[config.mk]
export PLATFORM = asap7
export DESIGN_NAME = seg7_scan_ctrl
export DESIGN_NICKNAME = d
export VERILOG_FILES = /design/src/rtl/seg7_pkg.sv /design/src/rtl/hex7seg.sv /design/src/rtl/mux_8.sv /design/src/rtl/seg7_scan_ctrl.sv
export SDC_FILE = /design/constraint.sdc
export NUM_CORES = 1
export LEC_CHECK = 0
export BUFFER_PORTS_ARGS = -buffer_cell BUFx2_ASAP7_75t_R
export CAP_MARGIN = 15
export CORE_MARGIN = 0.75
export CORE_UTILIZATION = 53
export CORNER = BC
export CTS_CLUSTER_SIZE = 25
export DETAILED_ROUTE_END_ITERATION = 6
export GPL_TIMING_DRIVEN = 0
export PLACE_DENSITY_LB_ADDON = 0.05
export SKIP_LAST_GASP = 1
export SYNTH_ARGS = -nofsm -noshare
export SYNTH_HDL_FRONTEND = slang
export SYNTH_SLANG_ARGS = --single-unit
[constraint.sdc]
# times in ps, capacitances in fF
create_clock -name clk -period 266 [get_ports clk]
set_input_delay 0 -clock clk [delete_from_list [all_inputs] [get_ports clk]]
set_output_delay 0 -clock clk [all_outputs]
set_load 10 [all_outputs]
[src/rtl/seg7_pkg.sv]
// Shared constants for the seven-segment display path.
// Segment patterns are {g,f,e,d,c,b,a}, active-low.
package seg7_pkg;

  localparam int NUM_DIGITS = 8;

  localparam logic [6:0] SEG_0     = 7'b1000000;
  localparam logic [6:0] SEG_1     = 7'b1111001;
  localparam logic [6:0] SEG_2     = 7'b0100100;
  localparam logic [6:0] SEG_3     = 7'b0110000;
  localparam logic [6:0] SEG_4     = 7'b0011001;
  localparam logic [6:0] SEG_5     = 7'b0010010;
  localparam logic [6:0] SEG_6     = 7'b0000010;
  localparam logic [6:0] SEG_7     = 7'b1111000;
  localparam logic [6:0] SEG_8     = 7'b0000000;
  localparam logic [6:0] SEG_9     = 7'b0010000;
  localparam logic [6:0] SEG_A     = 7'b0001000;
  localparam logic [6:0] SEG_B     = 7'b0000011;
  localparam logic [6:0] SEG_C     = 7'b1000110;
  localparam logic [6:0] SEG_D     = 7'b0100001;
  localparam logic [6:0] SEG_E     = 7'b0000110;
  localparam logic [6:0] SEG_F     = 7'b0001110;
  localparam logic [6:0] SEG_BLANK = 7'h7F;

endpackage

[src/rtl/hex7seg.sv]
// Combinational hex nibble to active-low seven-segment decoder.
module hex7seg
  import seg7_pkg::*;
(
  input  logic [3:0] nibble,
  output logic [6:0] seg
);

  always_comb begin
    seg = SEG_BLANK;
    case (nibble)
      4'h0: seg = SEG_0;
      4'h1: seg = SEG_1;
      4'h2: seg = SEG_2;
      4'h3: seg = SEG_3;
      4'h4: seg = SEG_4;
      4'h5: seg = SEG_5;
      4'h6: seg = SEG_6;
      4'h7: seg = SEG_7;
      4'h8: seg = SEG_8;
      4'h9: seg = SEG_9;
      4'hA: seg = SEG_A;
      4'hB: seg = SEG_B;
      4'hC: seg = SEG_C;
      4'hD: seg = SEG_D;
      4'hE: seg = SEG_E;
      4'hF: seg = SEG_F;
      default: seg = SEG_BLANK;
    endcase
  end

endmodule

[src/rtl/mux_8.sv]
// Generic 8-input multiplexer; ctl = 0 selects in1, ctl = 7 selects in8.
module mux_8 #(
  parameter int DATA_WIDTH = 4
) (
  input  logic [2:0]            ctl,
  input  logic [DATA_WIDTH-1:0] in1,
  input  logic [DATA_WIDTH-1:0] in2,
  input  logic [DATA_WIDTH-1:0] in3,
  input  logic [DATA_WIDTH-1:0] in4,
  input  logic [DATA_WIDTH-1:0] in5,
  input  logic [DATA_WIDTH-1:0] in6,
  input  logic [DATA_WIDTH-1:0] in7,
  input  logic [DATA_WIDTH-1:0] in8,
  output logic [DATA_WIDTH-1:0] out
);

  always_comb begin
    out = in1;
    case (ctl)
      3'd0: out = in1;
      3'd1: out = in2;
      3'd2: out = in3;
      3'd3: out = in4;
      3'd4: out = in5;
      3'd5: out = in6;
      3'd6: out = in7;
      3'd7: out = in8;
      default: out = in1;
    endcase
  end

endmodule

[src/rtl/seg7_scan_ctrl.sv]
// Eight-digit multiplexed seven-segment driver with a shadow register
// so new values only reach the display at a frame boundary.
module seg7_scan_ctrl
  import seg7_pkg::*;
#(
  parameter int REFRESH_DIV  = 100000,
  parameter int GUARD_CYCLES = 16
) (
  input  logic                  clk,
  input  logic                  rst_n,
  input  logic                  load,
  input  logic [31:0]           data_in,
  input  logic [NUM_DIGITS-1:0] dp_in,
  input  logic [NUM_DIGITS-1:0] digit_en,
  output logic                  upd_pending,
  output logic                  frame_tick,
  output logic [NUM_DIGITS-1:0] an_n,
  output logic [6:0]            seg_n,
  output logic                  dp_n
);

  localparam int PW = (REFRESH_DIV > 1) ? $clog2(REFRESH_DIV) : 1;
  localparam logic [PW-1:0] PMAX   = PW'(REFRESH_DIV - 1);
  localparam logic [PW-1:0] PGUARD = PW'(GUARD_CYCLES);

  logic [PW-1:0]           pcnt;
  logic [2:0]              dig;
  logic [31:0]             sh_data;
  logic [31:0]             disp_data;
  logic [NUM_DIGITS-1:0]   sh_dp;
  logic [NUM_DIGITS-1:0]   disp_dp;
  logic                    slot_end;
  logic                    wrap;
  logic                    lit;
  logic [3:0]              nibble;
  logic [6:0]              seg_pat;

  assign slot_end = (pcnt == PMAX);
  assign wrap     = slot_end && (dig == 3'd7);
  assign lit      = (pcnt >= PGUARD) && digit_en[dig];

  mux_8 #(.DATA_WIDTH(4)) u_mux (
    .ctl (dig),
    .in1 (disp_data[3:0]),
    .in2 (disp_data[7:4]),
    .in3 (disp_data[11:8]),
    .in4 (disp_data[15:12]),
    .in5 (disp_data[19:16]),
    .in6 (disp_data[23:20]),
    .in7 (disp_data[27:24]),
    .in8 (disp_data[31:28]),
    .out (nibble)
  );

  hex7seg u_dec (
    .nibble (nibble),
    .seg    (seg_pat)
  );

  // Segments are also blanked during the guard window so a stale pattern
  // never shows while the anodes switch.
  always_ff @(posedge clk or negedge rst_n) begin
    if (!rst_n) begin
      pcnt        <= '0;
      dig         <= '0;
      sh_data     <= '0;
      sh_dp       <= '0;
      disp_data   <= '0;
      disp_dp     <= '0;
      upd_pending <= 1'b0;
      frame_tick  <= 1'b0;
      an_n        <= '1;
      seg_n       <= SEG_BLANK;
      dp_n        <= 1'b1;
    end else begin
      pcnt       <= slot_end ? '0 : pcnt + 1'b1;
      if (slot_end) dig <= dig + 3'd1;
      frame_tick <= wrap;
      if (wrap && upd_pending) begin
        disp_data <= sh_data;
        disp_dp   <= sh_dp;
      end
      // A load in the commit cycle wins: it keeps the update pending for the next frame.
      if (load) begin
        sh_data     <= data_in;
        sh_dp       <= dp_in;
        upd_pending <= 1'b1;
      end else if (wrap) begin
        upd_pending <= 1'b0;
      end
      an_n  <= lit ? ~(NUM_DIGITS'(1) << dig) : '1;
      seg_n <= lit ? seg_pat : SEG_BLANK;
      dp_n  <= lit ? ~disp_dp[dig] : 1'b1;
    end
  end

endmodule

* After elaboration in Yosys (flattened, before gate mapping)
Memory sizes are Yosys's and may differ from the RTL's.
Cells that the tools add are included.
** Word-level totals
- Register bits after elaboration :: 118
- Bits in read-only memories :: 112
- Input bits :: 51
- Output and inout bits :: 18
- Logic and storage cells :: 43
- Memories :: 1
** Memory list
- (no name shown) :: words 16, bits a word 7, rd ports 1, clocked after memory_dff 0, wr ports 0, RTL line hex7seg.sv:11 : case (nibble)
** Operators by class
- $add $sub $neg :: 2
- Magnitude comparators :: 2
- Equal/unequal tests :: 8
- Shift operators :: 1
- Mux-type cells :: 11
- Bitwise gates (word level) :: 2
- Reductions and logical operators :: 5
** Operators with widths (count)
- $pmux W4 S8 :: 1
- $add A17 B1 Y17 const B :: 1
- $eq A17 B17 Y1 const B :: 1
- $ge A17 B5 Y1 const B :: 1
- $mux W17 :: 1
- $eq A3 B3 Y1 const B :: 4
- $mux W8 :: 1
- $not A8 Y8 :: 1
- $shl A1 B3 Y8 const A :: 1
- $mux W7 :: 1
- $bmux W1 S3 :: 2
- $eq A3 B2 Y1 const B :: 2
- $mux W1 :: 5
- $lt A3 B4 Y1 const B :: 1
- $add A3 B1 Y3 const B :: 1
- $eq A3 B1 Y1 const B :: 1
- $logic_and A1 B1 Y1 :: 3
- $logic_not A3 Y1 :: 1
- $reduce_bool A2 Y1 :: 1
- $not A1 Y1 :: 1

* Longest topological paths before layout
Gate-level depths: netlist of the first run.
- Depth in word-level cells :: 4
- Mapped depth :: 10
- Gate-level depth less buffers :: 7

* Modules after synthesis
From an unflattened synthesis of the first run, not the netlist that was laid out.
** Second synthesis, totals
- Cells, all modules :: 543
- Area, all modules :: 83.456 µm²
** Modules (own cells, without submodules)
- seg7_scan_ctrl :: times used 1, cells each 463, area an instance 75.510 µm², sequential area each 44.731 µm²
- mux_8 :: times used 1, cells each 48, area an instance 4.782 µm², sequential area each 0.000 µm²
- hex7seg :: times used 1, cells each 32, area an instance 3.164 µm², sequential area each 0.000 µm²

* Worst setup path before layout of the first run
Ideal clock, no wire load.
- Kind :: flip-flop to flip-flop
- From :: register pcnt[0]
- To :: register pcnt[15]
- Library setup time :: 14.6 ps
- Arrival :: 264.6 ps
- Required time :: 251.4 ps
- Path slack :: -13.3 ps
- Stages on the path, launching flop included :: 8
- Buffers on the path :: 0
- Period minus slack after synthesis :: 279.3 ps
- Cell sequence :: DFFASRHQNx1 > OR5x1 > OR3x1 > OR5x1 > OR4x1 > OR2x2 > XOR2x2 > AND2x2
** On the way
- Longest elaborated chain between the ends :: 2
- Elaborated cells on any way between the ends :: 3
- Those cells by class :: 1 x add/sub; 1 x eq/ne; 1 x mux
** Ends and longest elaborated chain
- start, declared :: RTL line seg7_scan_ctrl.sv:26 : logic [PW-1:0] pcnt;
- start signal, assigned :: RTL line seg7_scan_ctrl.sv:76 : pcnt <= slot_end ? '0 : pcnt + 1'b1;
- $add A17 B1 Y17 / $eq A17 B17 Y1 (equally long branches) :: RTL line seg7_scan_ctrl.sv:76, seg7_scan_ctrl.sv:38
- $mux W17 (*) :: RTL line seg7_scan_ctrl.sv:76
Every way passes the cells marked *; elsewhere a longest branch is shown, timed or not.
A chain may end at the register's enable or synchronous reset.

* Worst setup path after layout of the first run
- From :: register pcnt[8]
- To :: register disp_data[22]
** On the way
- Longest elaborated chain between the ends :: 3
** Ends and longest elaborated chain
- $eq A17 B17 Y1 :: RTL line seg7_scan_ctrl.sv:38 : assign slot_end = (pcnt == PMAX);
- $logic_and A1 B1 Y1 :: RTL line seg7_scan_ctrl.sv:39 : assign wrap = slot_end && (dig == 3'd7);
- $logic_and A1 B1 Y1 :: RTL line seg7_scan_ctrl.sv:79 : if (wrap && upd_pending) begin
- end signal, assigned :: RTL line seg7_scan_ctrl.sv:80 : disp_data <= sh_data;
- end, declared :: RTL line seg7_scan_ctrl.sv:29 : logic [31:0] disp_data;
Every way passes these cells.

==> results of run 1 <==
## report_power, final
part / switching [uW] / total [uW] / internal, uW
sequential: 22.8 / 499 / 477
combinational: 88.1 / 190 / 102
clock: 262 / 781 / 519
## per-layer routing
metal | vias to the layer above | global-route usage [%] | wire (um)
M1 | 2420 | - | -
M2 | 3493 | 25.5 | 632
M3 | 402 | 24.0 | 953
M6 | 0 | 0 | 0
M4 | 55 | 2.97 | 160
M7 | - | 0 | 0
M5 | 2 | 2.95 | 38
## flip-flops by register name (all words and copies together), names as in the netlist, 3 cells and up
name       count
an_n           8
sh_dp          8
disp_dp        8
seg_n          7
sh_data       32
pcnt          17
disp_data     32
dig            3
## worst register-to-register path, stage delays in order (launching register included)
cell and delay [ps]:
DFFASRHQNx1 55, AND4x1 28, AND4x1 27, INVx1 7, OR3x1 23, BUFx2 27
OR2x2 25, NOR2x1 17, BUFx2 34, AOI21x1 14
## how the worst min path moves through the flow
stage | to | cells past startpoint | slack (ps) | startpoint
after floorplan | an_n[0]$_DFF_PN1_ | 0 | -26 | rst_n
after global placement | sh_data[19]$_DFFE_PN0P_ | 2 | 14 | data_in[19]
after detailed placement | sh_dp[1]$_DFFE_PN0P_ | 1 | 4 | rst_n
after CTS | sh_data[21]$_DFFE_PN0P_ | 5 | -14 | data_in[21]
after global routing | sh_dp[6]$_DFFE_PN0P_ | 6 | -0.3 | dp_in[6]
final | sh_data[31]$_DFFE_PN0P_ | 6 | -1 | data_in[31]
## cell usage after synthesis
cell type / number
DFFASRHQNx1: 118
AND2x2: 52
AO21x1: 52
NOR2x1: 44
AOI21x1: 43
BUFx2: 34
INVx1: 31
OR3x1: 20
NAND2x1: 14
AND3x1: 13
OR2x2: 13
OR4x1: 11
OAI21x1: 8
XOR2x2: 8
AND4x1: 6
OA211x2: 6
AO221x1: 5
OA21x2: 5
XNOR2x2: 4
AOI211x1: 3
OR5x1: 3
AOI221x1: 2
NOR3x1: 2
OAI22x1: 2
AO21x2: 1
AO32x1: 1
AOI22x1: 1
OA222x2: 1
OA33x2: 1
TIEHIx1: 1
## per-stage QoR
step | hold slack [ps] | setup WS [ps] | util (%)
2_1_floorplan | -25.8 | -4.19 | -
3_3_place_gp | 13.8 | -15.4 | 62.5
3_5_place_dp | 3.70 | -18.8 | 63.0
4_1_cts | -14.5 | 4.01 | 74.6
5_1_grt | -0.343 | -4.61 | 76.9
6_report | -1.00 | 2.89 | 76.9
## area by class of cell
class / count / share of cell area (%)
tie: 118 / 4.48
clock inverter: 1 / 0.0760
tap: 90 / 2.28
multi-input combinational: 321 / 28.1
buffer: 34 / 2.22
clock buffer: 28 / 4.40
timing repair buffer: 283 / 18.4
inverter: 31 / 1.18
sequential: 118 / 38.9
## cells by family (layout without fill, tap and decap cells)
family | after synthesis | count (layout) | synth area share (%)
AOI/OAI and AO/OA | 131 | 131 | 17.7
xor gates and xnor gates | 12 | 12 | 2.38
buffers and inverters | 65 | 377 | 4.74
DFF | 118 | 118 | 55.3
other | 1 | 118 | 0.0540
and+or+nand+nor | 178 | 178 | 19.8
## what timing repair did
action	CTS	global route
gates cloned	0	0
hold buffers	163	46
pin swaps	2	0
setup buffers	3	2
hold endpoints to repair	117	24
setup endpoints to repair	3	43
resized for setup	1	4
==> qor.yml, run 1 <==
status: "complete, but fails checks"
violations: "hold timing"
synthCells: 505
syn_area_per_cell_um2: 0.160
maxCapViolations: 0
cp_num_buf_inv: 3
cp_slowest_cell: "DFFASRHQNx1"
place_inst: 781
hold_violations: 1
numPortBuffers: 67
start_util_pct: 54.1
tns_ps: 0
synth_cell_types: 30
crit_chain: "AND4x1 -> AND4x1 -> INVx1 -> OR3x1 -> BUFx2 -> OR2x2 -> NOR2x1 -> BUFx2 -> AOI21x1"
core-area_um2: 150
final_common_cell: "BUFx2"
multi_input_area_um2: 32.3
grt_max_degree: 57
grt_usage_pct: 11.3
synth_top_area_share_pct: 55.3
ir_drop_mv: 5.01
fp-row-count: 45
p_leak_uw: 0.0585
drive_gt1_share_pct: 46.8
diodes: 0
cpLargestDelayFamily: "simple AND/OR/NAND/NOR gates"
hold_path.class: "in -> reg"
gp_congestion: 0.582
seq_area_um2: 44.7
ys_ff_latch: 118
cp_max_fo: 10
crit_cells: 9
crit_required_ps: 320
avgRoutedWirePerCell_um: 1.74
crit_type: "reg -> reg"
worstMarginPinSlew_ps: 84.2
avgViaCountPerCell: 6.22
end_kind: "register"
tritoncts: "built"
power_uw: 1470
ios: 69
clock-root-buffer: "BUFx4"
arrival_ps: 317
chipHeight_um: 13.9
reg2regPathDepth: 9
critPathLaunchType: "register"
dpl.hpwl_um: 1080
drt_iter0_markers: 152
cts-htree-levels: 4
synth.largest_area_cell: "DFFASRHQNx1"
firstDrtPassIters: 4
hold_slack_ps: -1.00
reg2reg_from: "pcnt[8]$_DFF_PN0_"
grt_pass1_wl_um: 2820
placed_area_um2: 94.2
clock_skew_ps: 4.17
setup_viol: 0
fin_crit_ps: 263
slew_headroom_pct: 73.7
startpoint: "pcnt[8]$_DFF_PN0_"
drt-total-wl_um: 1790
reg2reg_to: "disp_data[22]$_DFFE_PN0P_"
fmax_mhz: 3800
fillers: 642
die_w_um: 13.9
synthTopCellsByArea: "DFFASRHQNx1 55%, AOI21x1 6.2%, AND2x2 5.6%, AO21x1 5.6%, NOR2x1 4.8%"
yosysWarnings: 1
cellPowerDensity_nw_per_um2: 12800
regToRegSetupSlack_ps: 3
area.growth.synth_to_final_pct: 42.2
cts_buffers: 17
route.detailed.drc: 0
final_area_um2: 115
rsz0062_at_grt: "yes"
clk_latency_ps: 62
finalCritPeriodShare_pct: 98.9
finalMaxSlewViolations: 0
cts.sinks: 118
crit_end: "disp_data[22]$_DFFE_PN0P_"
syn_area_um2: 80.9
grt-ovfl-total: 0
cts.reportedPaths.clkPinSlew_ps: 10
num_vias: 6372
yosysSeqAreaShare_pct: 55.3
crit_path_max_incr_delay_ps: 55
cts_buffer_depth: 2
fin_nets: 975
die_area_um2: 192
postRouteAntennaNets: 0
final_cell_mix: "308 x BUFx2, 118 x DFFASRHQNx1, 118 x TIEHIx1, 52 x AO21x1, 52 x AND2x2"
grt_pass1_vias: 5961
finalNonFillerCells: 1024
Note: power is estimated with default switching activity, not from simulation.
==> run 2: changes to the inputs <==
--- a/config.mk
+++ b/config.mk
@@ -8,7 +8,7 @@
 export BUFFER_PORTS_ARGS = -buffer_cell BUFx2_ASAP7_75t_R
 export CAP_MARGIN = 15
 export CORE_MARGIN = 0.75
-export CORE_UTILIZATION = 53
+export CORE_UTILIZATION = 59
 export CORNER = BC
 export CTS_CLUSTER_SIZE = 25
 export DETAILED_ROUTE_END_ITERATION = 6
==> constraint.sdc (replaced) <==
# times in ps, capacitances in fF
create_clock -name clk -period 300 [get_ports clk]
set_input_delay 0 -clock clk [delete_from_list [all_inputs] [get_ports clk]]
set_output_delay 0 -clock clk [all_outputs]
set_load 10 [all_outputs]
==> qor.yml, run 2 (same netlist as run 1, synthesis figures left out) <==
finalCritPeriodShare_pct: 97.9  # was 98.9%
gp_congestion: 0.573  # was 0.582
final_cell_mix: "315 x BUFx2, 118 x DFFASRHQNx1, 118 x TIEHIx1, 52 x AO21x1, 52 x AND2x2"  # was 308 x BUFx2, 118 x DFFASRHQNx1, 118 x TIEHIx1, 52 x AO21x1, 52 x AND2x2
ir_drop_mv: 5.68  # was 5.01 mV
diodes: 0  # unchanged
slew_headroom_pct: 60.3  # was 73.7%
wl_m2_um: 609  # was 632 um
postRouteAntennaNets: 0  # unchanged
numPortBuffers: 67  # unchanged
clock_skew_ps: 3.50  # was 4.17 ps
post-place-ws_ps: 7.54  # was -18.8 ps
drt-total-wl_um: 1960  # was 1790 um
chipHeight_um: 13.2  # was 13.9 um
worstMarginPinSlew_ps: 127  # was 84.2 ps
avgViaCountPerCell: 6.50  # was 6.22
firstDrtPassIters: 4  # unchanged
grt_pass1_vias: 6061  # was 5961
crit_type: "reg -> reg"  # unchanged
fin_nets: 974  # was 975
cp_num_buf_inv: 0  # was 3
core-area_um2: 135  # was 150 um^2
route.detailed.drc: 0  # unchanged
cp_max_fo: 5  # was 10
die_area_um2: 175  # was 192 um^2
cts_buffers: 17  # unchanged
clock-root-buffer: "BUFx4"  # unchanged
fin_crit_ps: 294  # was 263 ps
clk_latency_ps: 61  # was 62 ps
grt_pass1_wl_um: 2810  # was 2820 um
tns_ps: 0  # unchanged
status: "finished, final reports clean"  # was complete, but fails checks
crit_chain: "OR5x2 -> OR3x1 -> OR5x1 -> OR4x1 -> OR2x2 -> XOR2x2 -> AND2x2"  # was AND4x1 -> AND4x1 -> INVx1 -> OR3x1 -> BUFx2 -> OR2x2 -> NOR2x1 -> BUFx2 -> AOI21x1
drive_gt1_share_pct: 46.9  # was 46.8%
grt_max_degree: 62  # was 57
avgRoutedWirePerCell_um: 1.92  # was 1.74 um
cts-htree-levels: 4  # unchanged
largestRegisters: "disp_data: 32 flops, sh_data: 32 flops, pcnt: 17 flops"  # unchanged
rsz0062_at_grt: "no"  # was yes
maxCapViolations: 0  # unchanged
hold_violations: 0  # was 1
cellPowerDensity_nw_per_um2: 11500  # was 12800 nW/um^2
fp-row-count: 43  # was 45
crit_required_ps: 346  # was 320 ps
fin_ws_ps: 6.41  # was 2.89 ps
cts.reportedPaths.clkPinSlew_ps: 10  # about the same
cts_buffer_depth: 2  # unchanged
critPathLaunchType: "register"  # unchanged
hold_path.class: "in -> reg"  # unchanged
wl_m3_um: 1120  # was 953 um
cts.sinks: 118  # unchanged
num_vias: 6629  # was 6372
dpl.hpwl_um: 1080  # about the same
ios: 69  # unchanged
fmax_mhz: 3410  # was 3800 MHz
grt_usage_pct: 12.7  # was 11.3%
arrival_ps: 339  # was 317 ps
area.growth.synth_to_final_pct: 42.0  # was 42.2%
start_util_pct: 59.8  # was 54.1%
cpLargestDelayFamily: "simple AND/OR/NAND/NOR gates"  # unchanged
drt_iter0_markers: 153  # was 152
end_kind: "register"  # unchanged
grt-ovfl-total: 0  # unchanged
setup_viol: 0  # unchanged
final_common_cell: "BUFx2"  # unchanged
cp_slowest_cell: "DFFASRHQNx1"  # unchanged
routed-wl-m4_um: 183  # was 160 um
tritoncts: "built"  # unchanged
die_w_um: 13.2  # was 13.9 um
p_leak_uw: 0.0579  # was 0.0585 uW
finalMaxSlewViolations: 0  # unchanged
crit_path_max_incr_delay_ps: 51  # was 55 ps
==> run 2: changes by cell type in the layout (fill, tap and decap cells not counted) <==
cell / delta
BUFx12: -1
BUFx2: +7
OR5x1: -1
INVx3: +1
BUFx8: +2
BUFx3: -8
OR5x2: +1
INVx4: -1
==> run 2: what timing repair did <==
item                                   4_1_cts  5_1_grt
hold buffers                               162       49
resized for setup                            0        1
setup buffers                                0        2
setup endpoints to repair                    0        1
endpoints found under the hold margin      162       25
==> run 2: worst paths after layout <==
path | slack, ps | endpoint | cells after the start | from
hold / removal | 2 | sh_data[3]$_DFFE_PN0P_ | 6 | data_in[3]
setup / recovery | 6 | pcnt[15]$_DFF_PN0_ | 7 | pcnt[1]$_DFF_PN0_
min in group asynchronous | 9 | disp_dp[1]$_DFFE_PN0P_ | 7 | rst_n
hold reg to reg | 39 | disp_dp[2]$_DFFE_PN0P_ | 1 | sh_dp[2]$_DFFE_PN0P_
max in group asynchronous | 239 | sh_data[1]$_DFFE_PN0P_ | 7 | rst_n
setup reg to reg | 6 | pcnt[15]$_DFF_PN0_ | 7 | pcnt[1]$_DFF_PN0_
==> run 2: layout make-up <==
type | count | area, um^2
sequential | 118 | 44.7
multi-input combinational | 321 | 32.3
timing repair buffer | 282 | 21.1
fill | 532 | 20.5
clock buffer | 29 | 5.18
tie | 118 | 5.16
tap | 86 | 2.51
buffer | 34 | 2.48
inverter | 31 | 1.36
clock inverter | 1 | 0.0729
==> run 2: per-layer routing <==
metal	global-route usage, %	share of wire (%)	vias to the layer above
M3	27.9	57	527
M5	3.74	2.4	2
M6	0	0	0
M7	0	0	-
M4	3.43	9.3	59
M2	26.8	31	3622
M1	-	-	2419
==> run 2: worst reg2reg max path, stage by stage, from the launching register on <==
cell         delay (ps)
DFFASRHQNx1          51
OR5x2                51
OR3x1                32
OR5x1                48
OR4x1                34
OR2x2                22
XOR2x2               25
AND2x2               14
==> run 2: where the power goes <==
part	total [uW]	leakage (uW)	internal, uW	switching (uW)
Clock	703	0.00480	466	237
Sequential	443	0.0129	423	20.9
Combinational	172	0.0402	91.1	80.7
Total	1320	0.0579	980	338
==> run 2: metrics by stage <==
stage	cells	instance area (um^2)	hold slack, ps	power [uW]	utilization [%]
2_1_floorplan	622	86.1	-25.8	508	-
3_3_place_gp	775	93.4	13.8	542	69.0
3_5_place_dp	777	94.1	-0.659	546	69.5
4_1_cts	969	111	-14.9	1290	82.1
5_1_grt	1020	115	-0.233	1350	84.9
6_report	1020	115	1.77	1320	84.9
